## src/rtl/instr_sequencer_if.sv

```systemverilog
// instr_sequencer_if: sequencer <-> ROM/datapath bundle.
// master = sequencer side, slave = ROM/datapath side.
interface instr_sequencer_if #(
  parameter int ADDR_W  = 5,
  parameter int INSTR_W = 16
);
  logic               run;
  logic [ADDR_W-1:0]  imem_addr;
  logic [INSTR_W-1:0] imem_ins;
  logic               cmp_eq;
  logic [3:0]         rf_rd_a;
  logic [3:0]         rf_rd_b;
  logic [3:0]         rf_wr_addr;
  logic               rf_wr_en;
  logic               wb_sel;
  logic [1:0]         alu_op;
  logic [3:0]         mm_addr;
  logic               mm_rd_en;
  logic               mm_wr_en;
  logic               busy;
  logic               illegal;

  modport master (
    input  run, imem_ins, cmp_eq,
    output imem_addr, rf_rd_a, rf_rd_b,
    output rf_wr_addr, rf_wr_en, wb_sel,
    output alu_op, mm_addr, mm_rd_en,
    output mm_wr_en, busy, illegal
  );

  modport slave (
    output run, imem_ins, cmp_eq,
    input  imem_addr, rf_rd_a, rf_rd_b,
    input  rf_wr_addr, rf_wr_en, wb_sel,
    input  alu_op, mm_addr, mm_rd_en,
    input  mm_wr_en, busy, illegal
  );
endinterface

```

## src/rtl/instr_sequencer.sv

```systemverilog
// instr_sequencer: multi-cycle fetch/decode/execute controller.
// Ports: clk, rst_n (async low), bus (instr_sequencer_if.master).
module instr_sequencer #(
  parameter int ADDR_W     = 5,
  parameter int INSTR_W    = 16,
  parameter int START_ADDR = 0
) (
  input logic                clk,
  input logic                rst_n,
  instr_sequencer_if.master  bus
);

  typedef enum logic [2:0] {
    S_IDLE,
    S_FETCH,
    S_DECODE,
    S_EXEC,
    S_MEM,
    S_WB
  } state_t;

  state_t             r_state;
  state_t             w_state_nxt;
  logic [ADDR_W-1:0]  r_pc;
  logic [ADDR_W-1:0]  w_pc_nxt;
  logic [INSTR_W-1:0] r_ir;
  logic [INSTR_W-1:0] w_ir_nxt;

  logic [3:0]         w_op;
  logic               w_is_alu;
  logic               w_is_ld;
  logic               w_is_st;
  logic               w_is_bne;
  logic               w_is_jmp;
  logic               w_is_nop;
  logic [1:0]         w_alu_op;
  logic [ADDR_W-1:0]  w_pc_inc;
  logic [ADDR_W-1:0]  w_off;
  state_t             w_bnd;

  assign w_op     = r_ir[15:12];
  assign w_is_alu = (w_op == 4'b0010) ||
                    (w_op == 4'b0110) ||
                    (w_op == 4'b0111);
  assign w_is_ld  = (w_op == 4'b1000);
  assign w_is_st  = (w_op == 4'b1010);
  assign w_is_bne = (w_op == 4'b1110);
  assign w_is_jmp = (w_op == 4'b1111);
  assign w_is_nop = (w_op == 4'b0000);

  always_comb begin
    w_alu_op = 2'b00;
    unique case (1'b1)
      (w_op == 4'b0110): w_alu_op = 2'b01;
      (w_op == 4'b0111): w_alu_op = 2'b10;
      default:           w_alu_op = 2'b00;
    endcase
  end

  // PC arithmetic wraps at the address width.
  assign w_pc_inc = r_pc + ADDR_W'(1);
  assign w_off    = {{(ADDR_W-4){r_ir[3]}}, r_ir[3:0]};
  // run is looked at only when an instruction retires.
  assign w_bnd    = bus.run ? S_FETCH : S_IDLE;

  always_ff @(posedge clk or negedge rst_n) begin
    if (!rst_n) begin
      r_state <= S_IDLE;
      r_pc    <= ADDR_W'(START_ADDR);
      r_ir    <= '0;
    end else begin
      r_state <= w_state_nxt;
      r_pc    <= w_pc_nxt;
      r_ir    <= w_ir_nxt;
    end
  end

  assign bus.imem_addr = r_pc;
  assign bus.busy      = (r_state != S_IDLE);

  always_comb begin
    w_state_nxt    = r_state;
    w_pc_nxt       = r_pc;
    w_ir_nxt       = r_ir;
    bus.rf_rd_a    = 4'd0;
    bus.rf_rd_b    = 4'd0;
    bus.rf_wr_addr = 4'd0;
    bus.rf_wr_en   = 1'b0;
    bus.wb_sel     = 1'b0;
    bus.alu_op     = 2'b00;
    bus.mm_addr    = 4'd0;
    bus.mm_rd_en   = 1'b0;
    bus.mm_wr_en   = 1'b0;
    bus.illegal    = 1'b0;
    unique case (r_state)
      S_IDLE: begin
        if (bus.run) w_state_nxt = S_FETCH;
      end
      S_FETCH: begin
        w_ir_nxt    = bus.imem_ins;
        w_state_nxt = S_DECODE;
      end
      S_DECODE: begin
        bus.rf_rd_a = r_ir[11:8];
        bus.rf_rd_b = r_ir[7:4];
        bus.alu_op  = w_alu_op;
        w_state_nxt = S_EXEC;
      end
      S_EXEC: begin
        bus.rf_rd_a = r_ir[11:8];
        bus.rf_rd_b = r_ir[7:4];
        bus.alu_op  = w_alu_op;
        unique case (1'b1)
          w_is_alu: begin
            w_pc_nxt    = w_pc_inc;
            w_state_nxt = S_WB;
          end
          w_is_ld: begin
            bus.mm_addr  = r_ir[3:0];
            bus.mm_rd_en = 1'b1;
            w_pc_nxt     = w_pc_inc;
            w_state_nxt  = S_MEM;
          end
          w_is_st: begin
            bus.mm_addr  = r_ir[3:0];
            bus.mm_wr_en = 1'b1;
            w_pc_nxt     = w_pc_inc;
            w_state_nxt  = S_MEM;
          end
          w_is_bne: begin
            w_pc_nxt    = bus.cmp_eq ? w_pc_inc
                                     : w_pc_inc + w_off;
            w_state_nxt = w_bnd;
          end
          w_is_jmp: begin
            w_pc_nxt    = r_ir[ADDR_W-1:0];
            w_state_nxt = w_bnd;
          end
          default: begin
            // Undefined opcodes retire as NOP.
            bus.illegal = !w_is_nop;
            w_pc_nxt    = w_pc_inc;
            w_state_nxt = w_bnd;
          end
        endcase
      end
      S_MEM: begin
        bus.rf_rd_a = r_ir[11:8];
        bus.rf_rd_b = r_ir[7:4];
        if (w_is_ld) begin
          bus.mm_addr = r_ir[3:0];
          w_state_nxt = S_WB;
        end else begin
          w_state_nxt = w_bnd;
        end
      end
      S_WB: begin
        bus.rf_rd_a  = r_ir[11:8];
        bus.rf_rd_b  = r_ir[7:4];
        bus.alu_op   = w_alu_op;
        bus.rf_wr_en = 1'b1;
        if (w_is_ld) begin
          bus.rf_wr_addr = r_ir[7:4];
          bus.wb_sel     = 1'b1;
        end else begin
          bus.rf_wr_addr = r_ir[3:0];
        end
        w_state_nxt = w_bnd;
      end
      default: begin
        w_state_nxt = S_IDLE;
      end
    endcase
  end

endmodule

```

## src/flat_wrapper.sv

```systemverilog
// flat-port wrapper written by rule: the top's interface ports become plain ports
module instr_sequencer_flat 
#(
  parameter int ADDR_W     = 5,
  parameter int INSTR_W    = 16,
  parameter int START_ADDR = 0
)
  (clk, rst_n, bus_run, bus_imem_ins, bus_cmp_eq, bus_imem_addr, bus_rf_rd_a, bus_rf_rd_b, bus_rf_wr_addr, bus_rf_wr_en, bus_wb_sel, bus_alu_op, bus_mm_addr, bus_mm_rd_en, bus_mm_wr_en, bus_busy, bus_illegal);
  instr_sequencer_if #(.ADDR_W(ADDR_W), .INSTR_W(INSTR_W)) bus_i ();
  input logic clk;
  input logic rst_n;
  input wire logic [$bits(bus_i.run)-1:0] bus_run;
  input wire logic [$bits(bus_i.imem_ins)-1:0] bus_imem_ins;
  input wire logic [$bits(bus_i.cmp_eq)-1:0] bus_cmp_eq;
  output wire logic [$bits(bus_i.imem_addr)-1:0] bus_imem_addr;
  output wire logic [$bits(bus_i.rf_rd_a)-1:0] bus_rf_rd_a;
  output wire logic [$bits(bus_i.rf_rd_b)-1:0] bus_rf_rd_b;
  output wire logic [$bits(bus_i.rf_wr_addr)-1:0] bus_rf_wr_addr;
  output wire logic [$bits(bus_i.rf_wr_en)-1:0] bus_rf_wr_en;
  output wire logic [$bits(bus_i.wb_sel)-1:0] bus_wb_sel;
  output wire logic [$bits(bus_i.alu_op)-1:0] bus_alu_op;
  output wire logic [$bits(bus_i.mm_addr)-1:0] bus_mm_addr;
  output wire logic [$bits(bus_i.mm_rd_en)-1:0] bus_mm_rd_en;
  output wire logic [$bits(bus_i.mm_wr_en)-1:0] bus_mm_wr_en;
  output wire logic [$bits(bus_i.busy)-1:0] bus_busy;
  output wire logic [$bits(bus_i.illegal)-1:0] bus_illegal;
  assign bus_i.run = bus_run;
  assign bus_i.imem_ins = bus_imem_ins;
  assign bus_i.cmp_eq = bus_cmp_eq;
  assign bus_imem_addr = bus_i.imem_addr;
  assign bus_rf_rd_a = bus_i.rf_rd_a;
  assign bus_rf_rd_b = bus_i.rf_rd_b;
  assign bus_rf_wr_addr = bus_i.rf_wr_addr;
  assign bus_rf_wr_en = bus_i.rf_wr_en;
  assign bus_wb_sel = bus_i.wb_sel;
  assign bus_alu_op = bus_i.alu_op;
  assign bus_mm_addr = bus_i.mm_addr;
  assign bus_mm_rd_en = bus_i.mm_rd_en;
  assign bus_mm_wr_en = bus_i.mm_wr_en;
  assign bus_busy = bus_i.busy;
  assign bus_illegal = bus_i.illegal;
  instr_sequencer #(.ADDR_W(ADDR_W), .INSTR_W(INSTR_W), .START_ADDR(START_ADDR)) u_core (.clk(clk), .rst_n(rst_n), .bus(bus_i));
endmodule
```

## config.mk

```make
export PLATFORM = ihp-sg13g2
export DESIGN_NAME = instr_sequencer_flat
export DESIGN_NICKNAME = d
export VERILOG_FILES = /design/src/rtl/instr_sequencer_if.sv /design/src/rtl/instr_sequencer.sv /design/src/flat_wrapper.sv
export SDC_FILE = /design/constraint.sdc
export NUM_CORES = 1
export LEC_CHECK = 0
export BUFFER_PORTS_ARGS = -buffer_cell sg13g2_buf_2
export CAP_MARGIN = 20
export CORE_MARGIN = 20
export CORE_UTILIZATION = 35
export CTS_CLUSTER_DIAMETER = 40
export CTS_CLUSTER_SIZE = 4
export DETAILED_ROUTE_END_ITERATION = 16
export GPL_TIMING_DRIVEN = 0
export PLACE_DENSITY = 0.57
export SYNTH_ARGS = -nofsm -noshare
export SYNTH_HDL_FRONTEND = slang
export SYNTH_SLANG_ARGS = --single-unit
```

## constraint.sdc

```tcl
create_clock -name clk -period 1.84 [get_ports clk]
set_clock_uncertainty 0.2 [all_clocks]
set_input_delay 0.368 -clock clk [delete_from_list [all_inputs] [get_ports clk]]
set_output_delay 0.368 -clock clk [all_outputs]
set_load 0.02 [all_outputs]
```

==> impl_metrics.ini, run 1 <==
[sta]
tightest_slew_ns = 0.249
drv_slew = 0
rsz0062_at_grt = false
max_freq_mhz = 580
max_slew_margin_pct = 90.1
finalSetupViolCount = 0
min_period_ns = 1.72
fanout_violations = 0
min_period_over_period_pct = 93.7
hold_viol_final = 0

[global_route]
grt_pass1_wl_um = 10800
grt_pass1_vias = 1648
grt_overflow = 0
grt_max_degree = 9
grt.total_usage_pct = 5.61
antenna_found_initial = 0

[floorplan]
row_count = 23
start_util_pct = 37.2
core_area_sq_um = 7970
io_pins = 49
taps = 0
die_height_um = 132
die_area_sq_um = 17400
die_w_um = 132

[layout]
drive_above_1_share_pct = 27.5
nNetsFinal = 287
n_antenna_cell = 0
stdcell_count = 265
final_cell_area_sq_um = 3590
nFillCells = 504
layout_commonest_cell = buf_2
final_cell_mix = buf_2 (51), nand2_1 (21), o21ai_1 (21), dfrbpq_1 (21), and2_1 (18)
syn2layout_area_growth_pct = 21.0

[clock_network]
cts-root-buf = buf_4
clockBufferDepth = 2
clock_sinks = 24
postCtsHoldBufs = 0
htree_levels = 2
numCtsBuffers = 5
path_clk_slew_ns = 0.05
tritoncts = built
clk_latency_ns = 0.19

[worst_setup_path]
crit_chain = nor2b_2 > nand2_2 > inv_1 > nor2_1 > nor3_1 > nor2b_1 > buf_2
cp_data_arrival_time_ns = 1.16
critPathBufInv = 2
crit_slowest_cell = dfrbpq_2
cp-start-kind = flip-flop
cp_slowest_stage_delay_ns = 0.23
crit_required_ns = 1.27
crit_type = flip-flop to primary output
cp_top_family = simple AND/OR/NAND/NOR gates
critPathMaxFanout = 7
crit_path_end_kind = primary output

[detailed_routing]
via_count = 1570
ant_nets = 0
wl_per_cell_um = 26.2
post-route-drc-count = 0
routed_wl_um = 6940
drt_iter0_drc = 54
routed_via_density = 5.92
first_pass_iters = 4

[job]
maxCapViolCount = 0

[logic_synthesis]
synth_cell_types = 29
yosysSeqAreaShare_pct = 39.6
synth.avg_cell_area_sq_um = 14.7
synth_top_cell_area_share_pct = 39.6
synthFlopType = dfrbpq_1
syn-cell-area_sq_um = 2970
synthCells = 202
synth_nets = 222
yosysWarningCount = 1
synth_top_area_cell = dfrbpq_1
synth.area.top_cells = dfrbpq_1 (40%), mux2_1 (7.3%), o21ai_1 (6.4%)
ys_ff_latch = 24

[place]
placed_cells = 260
port_buffers = 48
gp_congestion = 0.544
dpl_cell_area_sq_um = 3480
hpwl_um = 5510

[power]
seqPwrFrac_pct = 43.4
p_comb_share_pct = 49.0
p_per_area_nw_per_um2 = 811
ir_drop_mv = 6.38
p_leak_uw = 0.292
p_switching_uw = 1050
p_clk_share_pct = 7.5
power_switching_share_pct = 36.2
internal_power_uw = 1860

[hold_path]
hp-class = flip-flop to flip-flop

[run_status]
outcome = completed
[sequential cells by signal, indices dropped and copies added (netlist names)]
signal,cells
u_core.bus.imem_addr,5
u_core.r_ir,16
u_core.r_state,3
[area by class of cell]
type	instances	area, sq um	area share [%]
flip-flops and latches	24	1180	32.9
multi-input cells	159	1620	45.2
clock buffers	5	72.6	2.02
plain buffers	9	140	3.89
inverters	9	50.8	1.41
repair buffers	59	524	14.6
[worst reg2reg max path, stage by stage (launching register included)]
cell	delay (ns)
dfrbpq_1	0.23
buf_16	0.09
buf_1	0.17
and3_2	0.22
a221oi_1	0.08
and2_1	0.13
a221oi_1	0.18
mux2_1	0.20
nand2b_1	0.08
[synth_stat cells, drive strengths merged, types with 8 or more instances]
cell / instances
dfrbpq: 24
nor2: 15
nor3: 9
a21oi: 15
and2: 18
nand3: 8
nand2: 24
o21ai: 21
mux2: 12
buf: 10
inv: 9
[stage by stage]
stage | util (%) | hold slack, ns | setup TNS, ns | power (uW) | worst slack, ns
floorplan | - | 0.0979 | 0 | 2230 | 0.288
global placement | 42.7 | 0.108 | 0 | 2620 | 0.0702
detailed placement | 43.6 | 0.110 | -0.0413 | 2660 | -0.0117
CTS | 44.8 | 0.120 | 0 | 2910 | 0.00137
global route | 45.0 | 0.116 | 0 | 3110 | 0.0176
finish | 45.0 | 0.120 | 0 | 2910 | 0.116
[power by group through the flow]
stage,Clock (uW),Combinational [uW],Sequential (uW)
5_1_grt,243,1570,1290
2_1_floorplan,0,1010,1220
3_5_place_dp,0,1400,1260
6_report,219,1430,1260
3_3_place_gp,0,1360,1260
4_1_cts,226,1420,1260
[logic make-up (layout without fill, tap and decap cells)]
| kind of cell | count (synthesis) | in the layout | share of synthesized area (%) |
|---|---|---|---|
| buffers and inverters | 19 | 82 | 6.66 |
| AND/OR/NAND/NOR | 95 | 95 | 27.4 |
| flip-flops | 24 | 24 | 39.6 |
| XOR/XNOR | 6 | 6 | 2.93 |
| AO/OA/AOI/OAI | 45 | 45 | 14.8 |
| multiplexers | 13 | 13 | 8.62 |
[timing repair]
action                     4_1_cts  5_1_grt
cloned                           0        0
setup endpoints to repair        7       10
setup buffers                    1        0
gates resized for setup          5        8
pin swaps                        0        1
[worst paths after layout]
path / startpoint / end / slack (ns) / depth (start not counted)
min: u_core.r_ir[10] / u_core.r_ir[10] / 0.12 / 1
min reg2reg: u_core.r_ir[10] / u_core.r_ir[10] / 0.12 / 1
max: u_core.r_state[0] / bus_alu_op[0] / 0.12 / 7
min in group asynchronous: rst_n / u_core.r_ir[3] / 0.17 / 1
max reg2reg: u_core.bus.imem_addr[1] / u_core.bus.imem_addr[4] / 0.15 / 8
max in group asynchronous: rst_n / u_core.r_ir[10] / 0.70 / 3
[metal layers]
| layer | global-route usage [%] | wire length [um] | part of all wire [%] | up-vias |
|---|---|---|---|---|
| Metal4 | 0 | 90 | 1.3 | 0 |
| Metal3 | 9.45 | 3320 | 48 | 11 |
| Metal5 | 0 | 0 | 0 | - |
| Metal1 | - | - | - | 840 |
| Metal2 | 13.5 | 3530 | 51 | 719 |
Power figures use the tool's default switching activity.
==> run 2: changes to the inputs <==
- PLACE_DENSITY: 0.57 -> 0.65
==> run 2 against run 1 <==
Clock-buffer cell count did not move. Sequential share of layout area fell by 0.18 points. Routed wire length rose by 4.3%. Design area rose by 0.56%. Non-clock buffer count rose by 1. Critical path depth fell by 1. Utilization rose by 0.25 points. Global-route usage rose by 0.22 points. Clock power barely moved. Total power rose by 0.59%. Flip-flop and latch count did not move. Setup slack barely moved. Largest cell class unchanged. Largest power group unchanged.
==> impl_metrics.ini, run 2 (same netlist as run 1, synthesis figures left out) <==
[place]
pre_cts_ws_ns = 0.0174
gp_congestion = 0.589
port_buffers = 48
hpwl_um = 5650

[clock_network]
cts-root-buf = buf_4
postCtsHoldBufs = 0
clockBufferDepth = 2
tritoncts = built
clk_latency_ns = 0.20
clock_sinks = 24
htree_levels = 2
path_clk_slew_ns = 0.05
numCtsBuffers = 5

[floorplan]
die_height_um = 132
taps = 0
die_area_sq_um = 17400
core_area_sq_um = 7970
row_count = 23
io_pins = 49
start_util_pct = 37.2
die_w_um = 132

[global_route]
antenna_found_initial = 0
metal2_usage_pct = 13.1
grt_pass1_vias = 1661
busiest_layer = Metal2
grtUsagemetal4_pct = 0
metal3_usage_pct = 10.5
grt.total_usage_pct = 5.83
grt_max_degree = 9
grt_overflow = 0
grt_pass1_wl_um = 11100

[job]
maxCapViolCount = 0

[worst_setup_path]
reg2reg_from = u_core.bus.imem_addr[1]
critPathMaxFanout = 8
crit_path_end_kind = primary output
critPathBufInv = 2
cp_data_arrival_time_ns = 1.16
crit_chain = nor2b_2 > nand2_2 > buf_4 > a21oi_2 > and2_1 > buf_2
crit_type = flip-flop to primary output
cp_top_family = simple AND/OR/NAND/NOR gates
r2r_end = u_core.bus.imem_addr[4]
cp_slowest_stage_delay_ns = 0.23
rrSetupSlack_ns = 0.19
cp-start-kind = flip-flop
crit_required_ns = 1.27
rr_worst_depth = 8
crit_slowest_cell = dfrbpq_2

[layout]
regMostFlops = u_core.r_ir
fin_util_pct = 45.3
nFillCells = 507
n_antenna_cell = 0
layout_commonest_cell = buf_2
nNetsFinal = 288
largest_register_ff_count = 16
drive_above_1_share_pct = 27.8
final_cell_mix = buf_2 (50), nand2_1 (21), o21ai_1 (21), dfrbpq_1 (21), and2_1 (18)
syn2layout_area_growth_pct = 21.6

[detailed_routing]
ant_nets = 0
drt_iter0_drc = 51
routed_via_density = 6.14
routed_wl_um = 7240
wl_per_cell_um = 27.2
post-route-drc-count = 0
first_pass_iters = 4
via_count = 1633

[sta]
fin_ws_ns = 0.116
rsz0062_at_grt = false
finalSetupTns_ns = 0
min_period_ns = 1.72
max_freq_mhz = 580
min_period_over_period_pct = 93.7
fanout_violations = 0
finalSetupViolCount = 0
tightest_slew_ns = 0.258
hold_viol_final = 0
drv_slew = 0
max_slew_margin_pct = 89.7

[power]
seqPwrFrac_pct = 43.1
p_clk_share_pct = 7.5
internal_power_uw = 1860
p_leak_uw = 0.288
p_per_area_nw_per_um2 = 811
p_comb_share_pct = 49.4
ir_drop_mv = 10.2
power_switching_share_pct = 36.5
power.total_uw = 2930
p_switching_uw = 1070

[hold_path]
hp-start = u_core.r_ir[9]
hold_path_depth = 1
whs_endpoint = u_core.r_ir[9]
hp-class = flip-flop to flip-flop

[run_status]
outcome = completed
-- run 2: cell types whose count changed in the layout (fill, tap and decap cells not counted), sizes merged --
| cell | change |
|---|---|
| buf | +1 |
-- run 2: layout make-up --
class / count / area, sq um / share of cell area (%)
Buffer: 9 / 140 / 3.87
Clock buffer: 5 / 72.6 / 2.01
Inverter: 9 / 50.8 / 1.41
Multi-Input combinational cell: 159 / 1630 / 45.1
Sequential cell: 24 / 1180 / 32.7
Timing Repair Buffer: 60 / 537 / 14.9
-- run 2: worst max path at each step --
stage,cells past startpoint,slack [ns],from,end
after CTS,7,-0.002,u_core.r_state[0],bus_alu_op[0]
after global placement,6,0.11,u_core.r_state[1],bus_mm_addr[3]
final,6,0.12,u_core.r_state[1],bus_mm_addr[1]
after detailed placement,7,0.02,u_core.r_state[1],bus_mm_addr[1]
after floorplan,6,0.29,u_core.r_state[0],bus_alu_op[0]
after global routing,6,0.02,u_core.r_state[1],bus_mm_addr[1]
-- run 2: stage by stage --
| step | hold WS (ns) | std cells | area, sq um |
|---|---|---|---|
| 2_1_floorplan | 0.0979 | 202 | 2970 |
| 6_report | 0.119 | 266 | 3610 |
| 3_3_place_gp | 0.109 | 250 | 3400 |
| 5_1_grt | 0.112 | 266 | 3610 |
| 3_5_place_dp | 0.111 | 260 | 3480 |
| 4_1_cts | 0.117 | 265 | 3570 |
-- run 2: layer usage --
layer | vias up | wire (um)
Metal5 | - | 0
Metal4 | 0 | 178
Metal3 | 40 | 3650
Metal1 | 842 | -
Metal2 | 751 | 3410
-- run 2: what timing repair did --
action                                  in CTS  in global routing
endpoints found under the setup margin       5                  9
setup buffers                                0                  2
pin swaps                                    0                  1
gates resized for setup                      7                  6
-- run 2: power groups by stage --
stage	logic [uW]	clock network, uW	registers, uW
finish	1450	220	1260
global route	1570	243	1290
CTS	1420	224	1260
detailed placement	1400	0	1260
global placement	1340	0	1250
floorplan	1010	0	1220
==> run 3: changes to the inputs <==
- clock period: 1.84 -> 2.1 ns (I/O delays scaled with it)
==> run 3 against run 2 <==
Register-to-register slack improved by 0.26 ns. Design area down 1.4%. Clock power is 14% lower. Total power fell by 14%. Non-clock buffer count decreased by 1. Die area unchanged. Sequential share of layout area is 0.31 points higher. First-iteration DRC count increased by 59%.
==> impl_metrics.ini, run 3 (same netlist as run 1, synthesis figures left out) <==
[run_status]
outcome = completed

[floorplan]
die_height_um = 132
die_w_um = 132
io_pins = 49
core_area_sq_um = 7970
start_util_pct = 37.2
row_count = 23
taps = 0
die_area_sq_um = 17400

[sta]
max_freq_mhz = 511
min_period_over_period_pct = 93.2
fanout_violations = 0
hold_viol_final = 0
finalSetupViolCount = 0
whs_ns = 0.119
finalSetupTns_ns = 0
fin_ws_ns = 0.142
drv_slew = 0
tightest_slew_ns = 0.264
min_period_ns = 1.96
max_slew_margin_pct = 89.5
rsz0062_at_grt = false

[worst_setup_path]
crit_chain = nor2b_2 > nand2_1 > buf_1 > buf_2 > a21oi_2 > and2_1 > buf_2
crit_required_ns = 1.48
critPathMaxFanout = 8
cp-start-kind = flip-flop
rrSetupSlack_ns = 0.45
crit_type = flip-flop to primary output
crit_slowest_cell = dfrbpq_1
cpMostUsedCell = buf_2
crit_path_end_kind = primary output
cp_data_arrival_time_ns = 1.34
cp_slowest_stage_delay_ns = 0.24

[place]
gp_congestion = 0.589
hpwl_um = 5650
placed_cells = 260
port_buffers = 48
pre_cts_ws_ns = 0.225

[clock_network]
path_clk_slew_ns = 0.05
cts_setup_buffers = 0
postCtsHoldBufs = 0
tritoncts = built
htree_levels = 2
clockBufferDepth = 2
clk_latency_ns = 0.20
cts-root-buf = buf_4
numCtsBuffers = 5
clock_sinks = 24

[global_route]
grt_pass1_vias = 1662
grt_pass1_wl_um = 11100
grt_max_degree = 9
grt_overflow = 0
antenna_found_initial = 0
grt.total_usage_pct = 5.81

[detailed_routing]
post-route-drc-count = 0
routed_wl_um = 7140
drt_iter0_drc = 81
ant_nets = 0
first_pass_iters = 4
wl_per_cell_um = 27.0
via_count = 1653
routed_via_density = 6.24

[layout]
stdcell_count = 265
syn2layout_area_growth_pct = 19.9
layout_commonest_cell = buf_2
regMostFlops = u_core.r_ir
n_antenna_cell = 0
largest_register_ff_count = 16
final_cell_mix = buf_2 (51), nand2_1 (24), dfrbpq_1 (24)
nFillCells = 513
seqCellArea_sq_um = 1180
nNetsFinal = 287
multi_input_comb_area_sq_um = 1600
drive_above_1_share_pct = 24.2

[hold_path]
hp-class = flip-flop to flip-flop

[job]
maxCapViolCount = 0

[power]
ir_drop_mv = 7.55
p_leak_uw = 0.290
p_per_area_nw_per_um2 = 710
-- run 3: cell types whose count changed in the layout (fill, tap and decap cells not counted) --
cell	before	now
buf_4	7	5
nor2b_2	2	1
buf_2	50	51
nor2_1	13	14
dfrbpq_1	21	24
nor2b_1	5	6
nand2_1	21	24
nand2_2	3	0
nor3_2	1	0
dfrbpq_2	3	0
nor3_1	8	9
nor2_2	2	1
-- run 3: where the power goes --
group	switching, uW	internal (uW)	total (uW)
sequential	173	924	1100
clock	102	87.9	190
combinational	643	597	1240
total	917	1610	2530
-- run 3: critical path: cells and delay by family (launching register included) --
family                 cells  cell delay [ns]
flip-flops                 1             0.24
AO/OA/AOI/OAI              1             0.11
buffers and inverters      3             0.36
AND/OR/NAND/NOR            3             0.42
-- run 3: repair_timing --
action,CTS,global route
resized for setup,1,2
endpoints found under the setup margin,1,4
endpoints found under the hold margin,0,0
pin swaps,0,0
-- run 3: metal layers --
metal   global-route usage, %  vias to the layer above  wire length, um
Metal5                      0                        -                0
Metal4                      0                        0              150
Metal3                   10.4                       38             3610
Metal2                   13.1                      776             3380
Metal1                      -                      839                -
-- run 3: final cells by class --
cell class,count,area share [%]
Multi-Input combinational cell,159,45.1
Sequential cell,24,33.0
Timing Repair Buffer,58,14.3
Buffer,10,4.13
Clock buffer,5,2.04
Inverter,9,1.43
-- run 3: worst paths after layout --
check                                              from  cells after the start                      end
max in group asynchronous                         rst_n                      4          u_core.r_ir[12]
min in group asynchronous                         rst_n                      1        u_core.r_state[2]
worst min register to register           u_core.r_ir[9]                      1           u_core.r_ir[9]
worst max register to register  u_core.bus.imem_addr[1]                      8  u_core.bus.imem_addr[4]
worst max-delay path                  u_core.r_state[1]                      7           bus_mm_addr[1]
worst min-delay path                     u_core.r_ir[9]                      1           u_core.r_ir[9]
-- run 3: per-stage QoR --
step | utilization [%] | total power (uW) | cell area [sq um]
floorplan | - | 1950 | 2970
global placement | 42.7 | 2280 | 3400
detailed placement | 43.6 | 2330 | 3480
CTS | 44.6 | 2530 | 3550
global route | 44.7 | 2680 | 3560
finish | 44.7 | 2530 | 3560
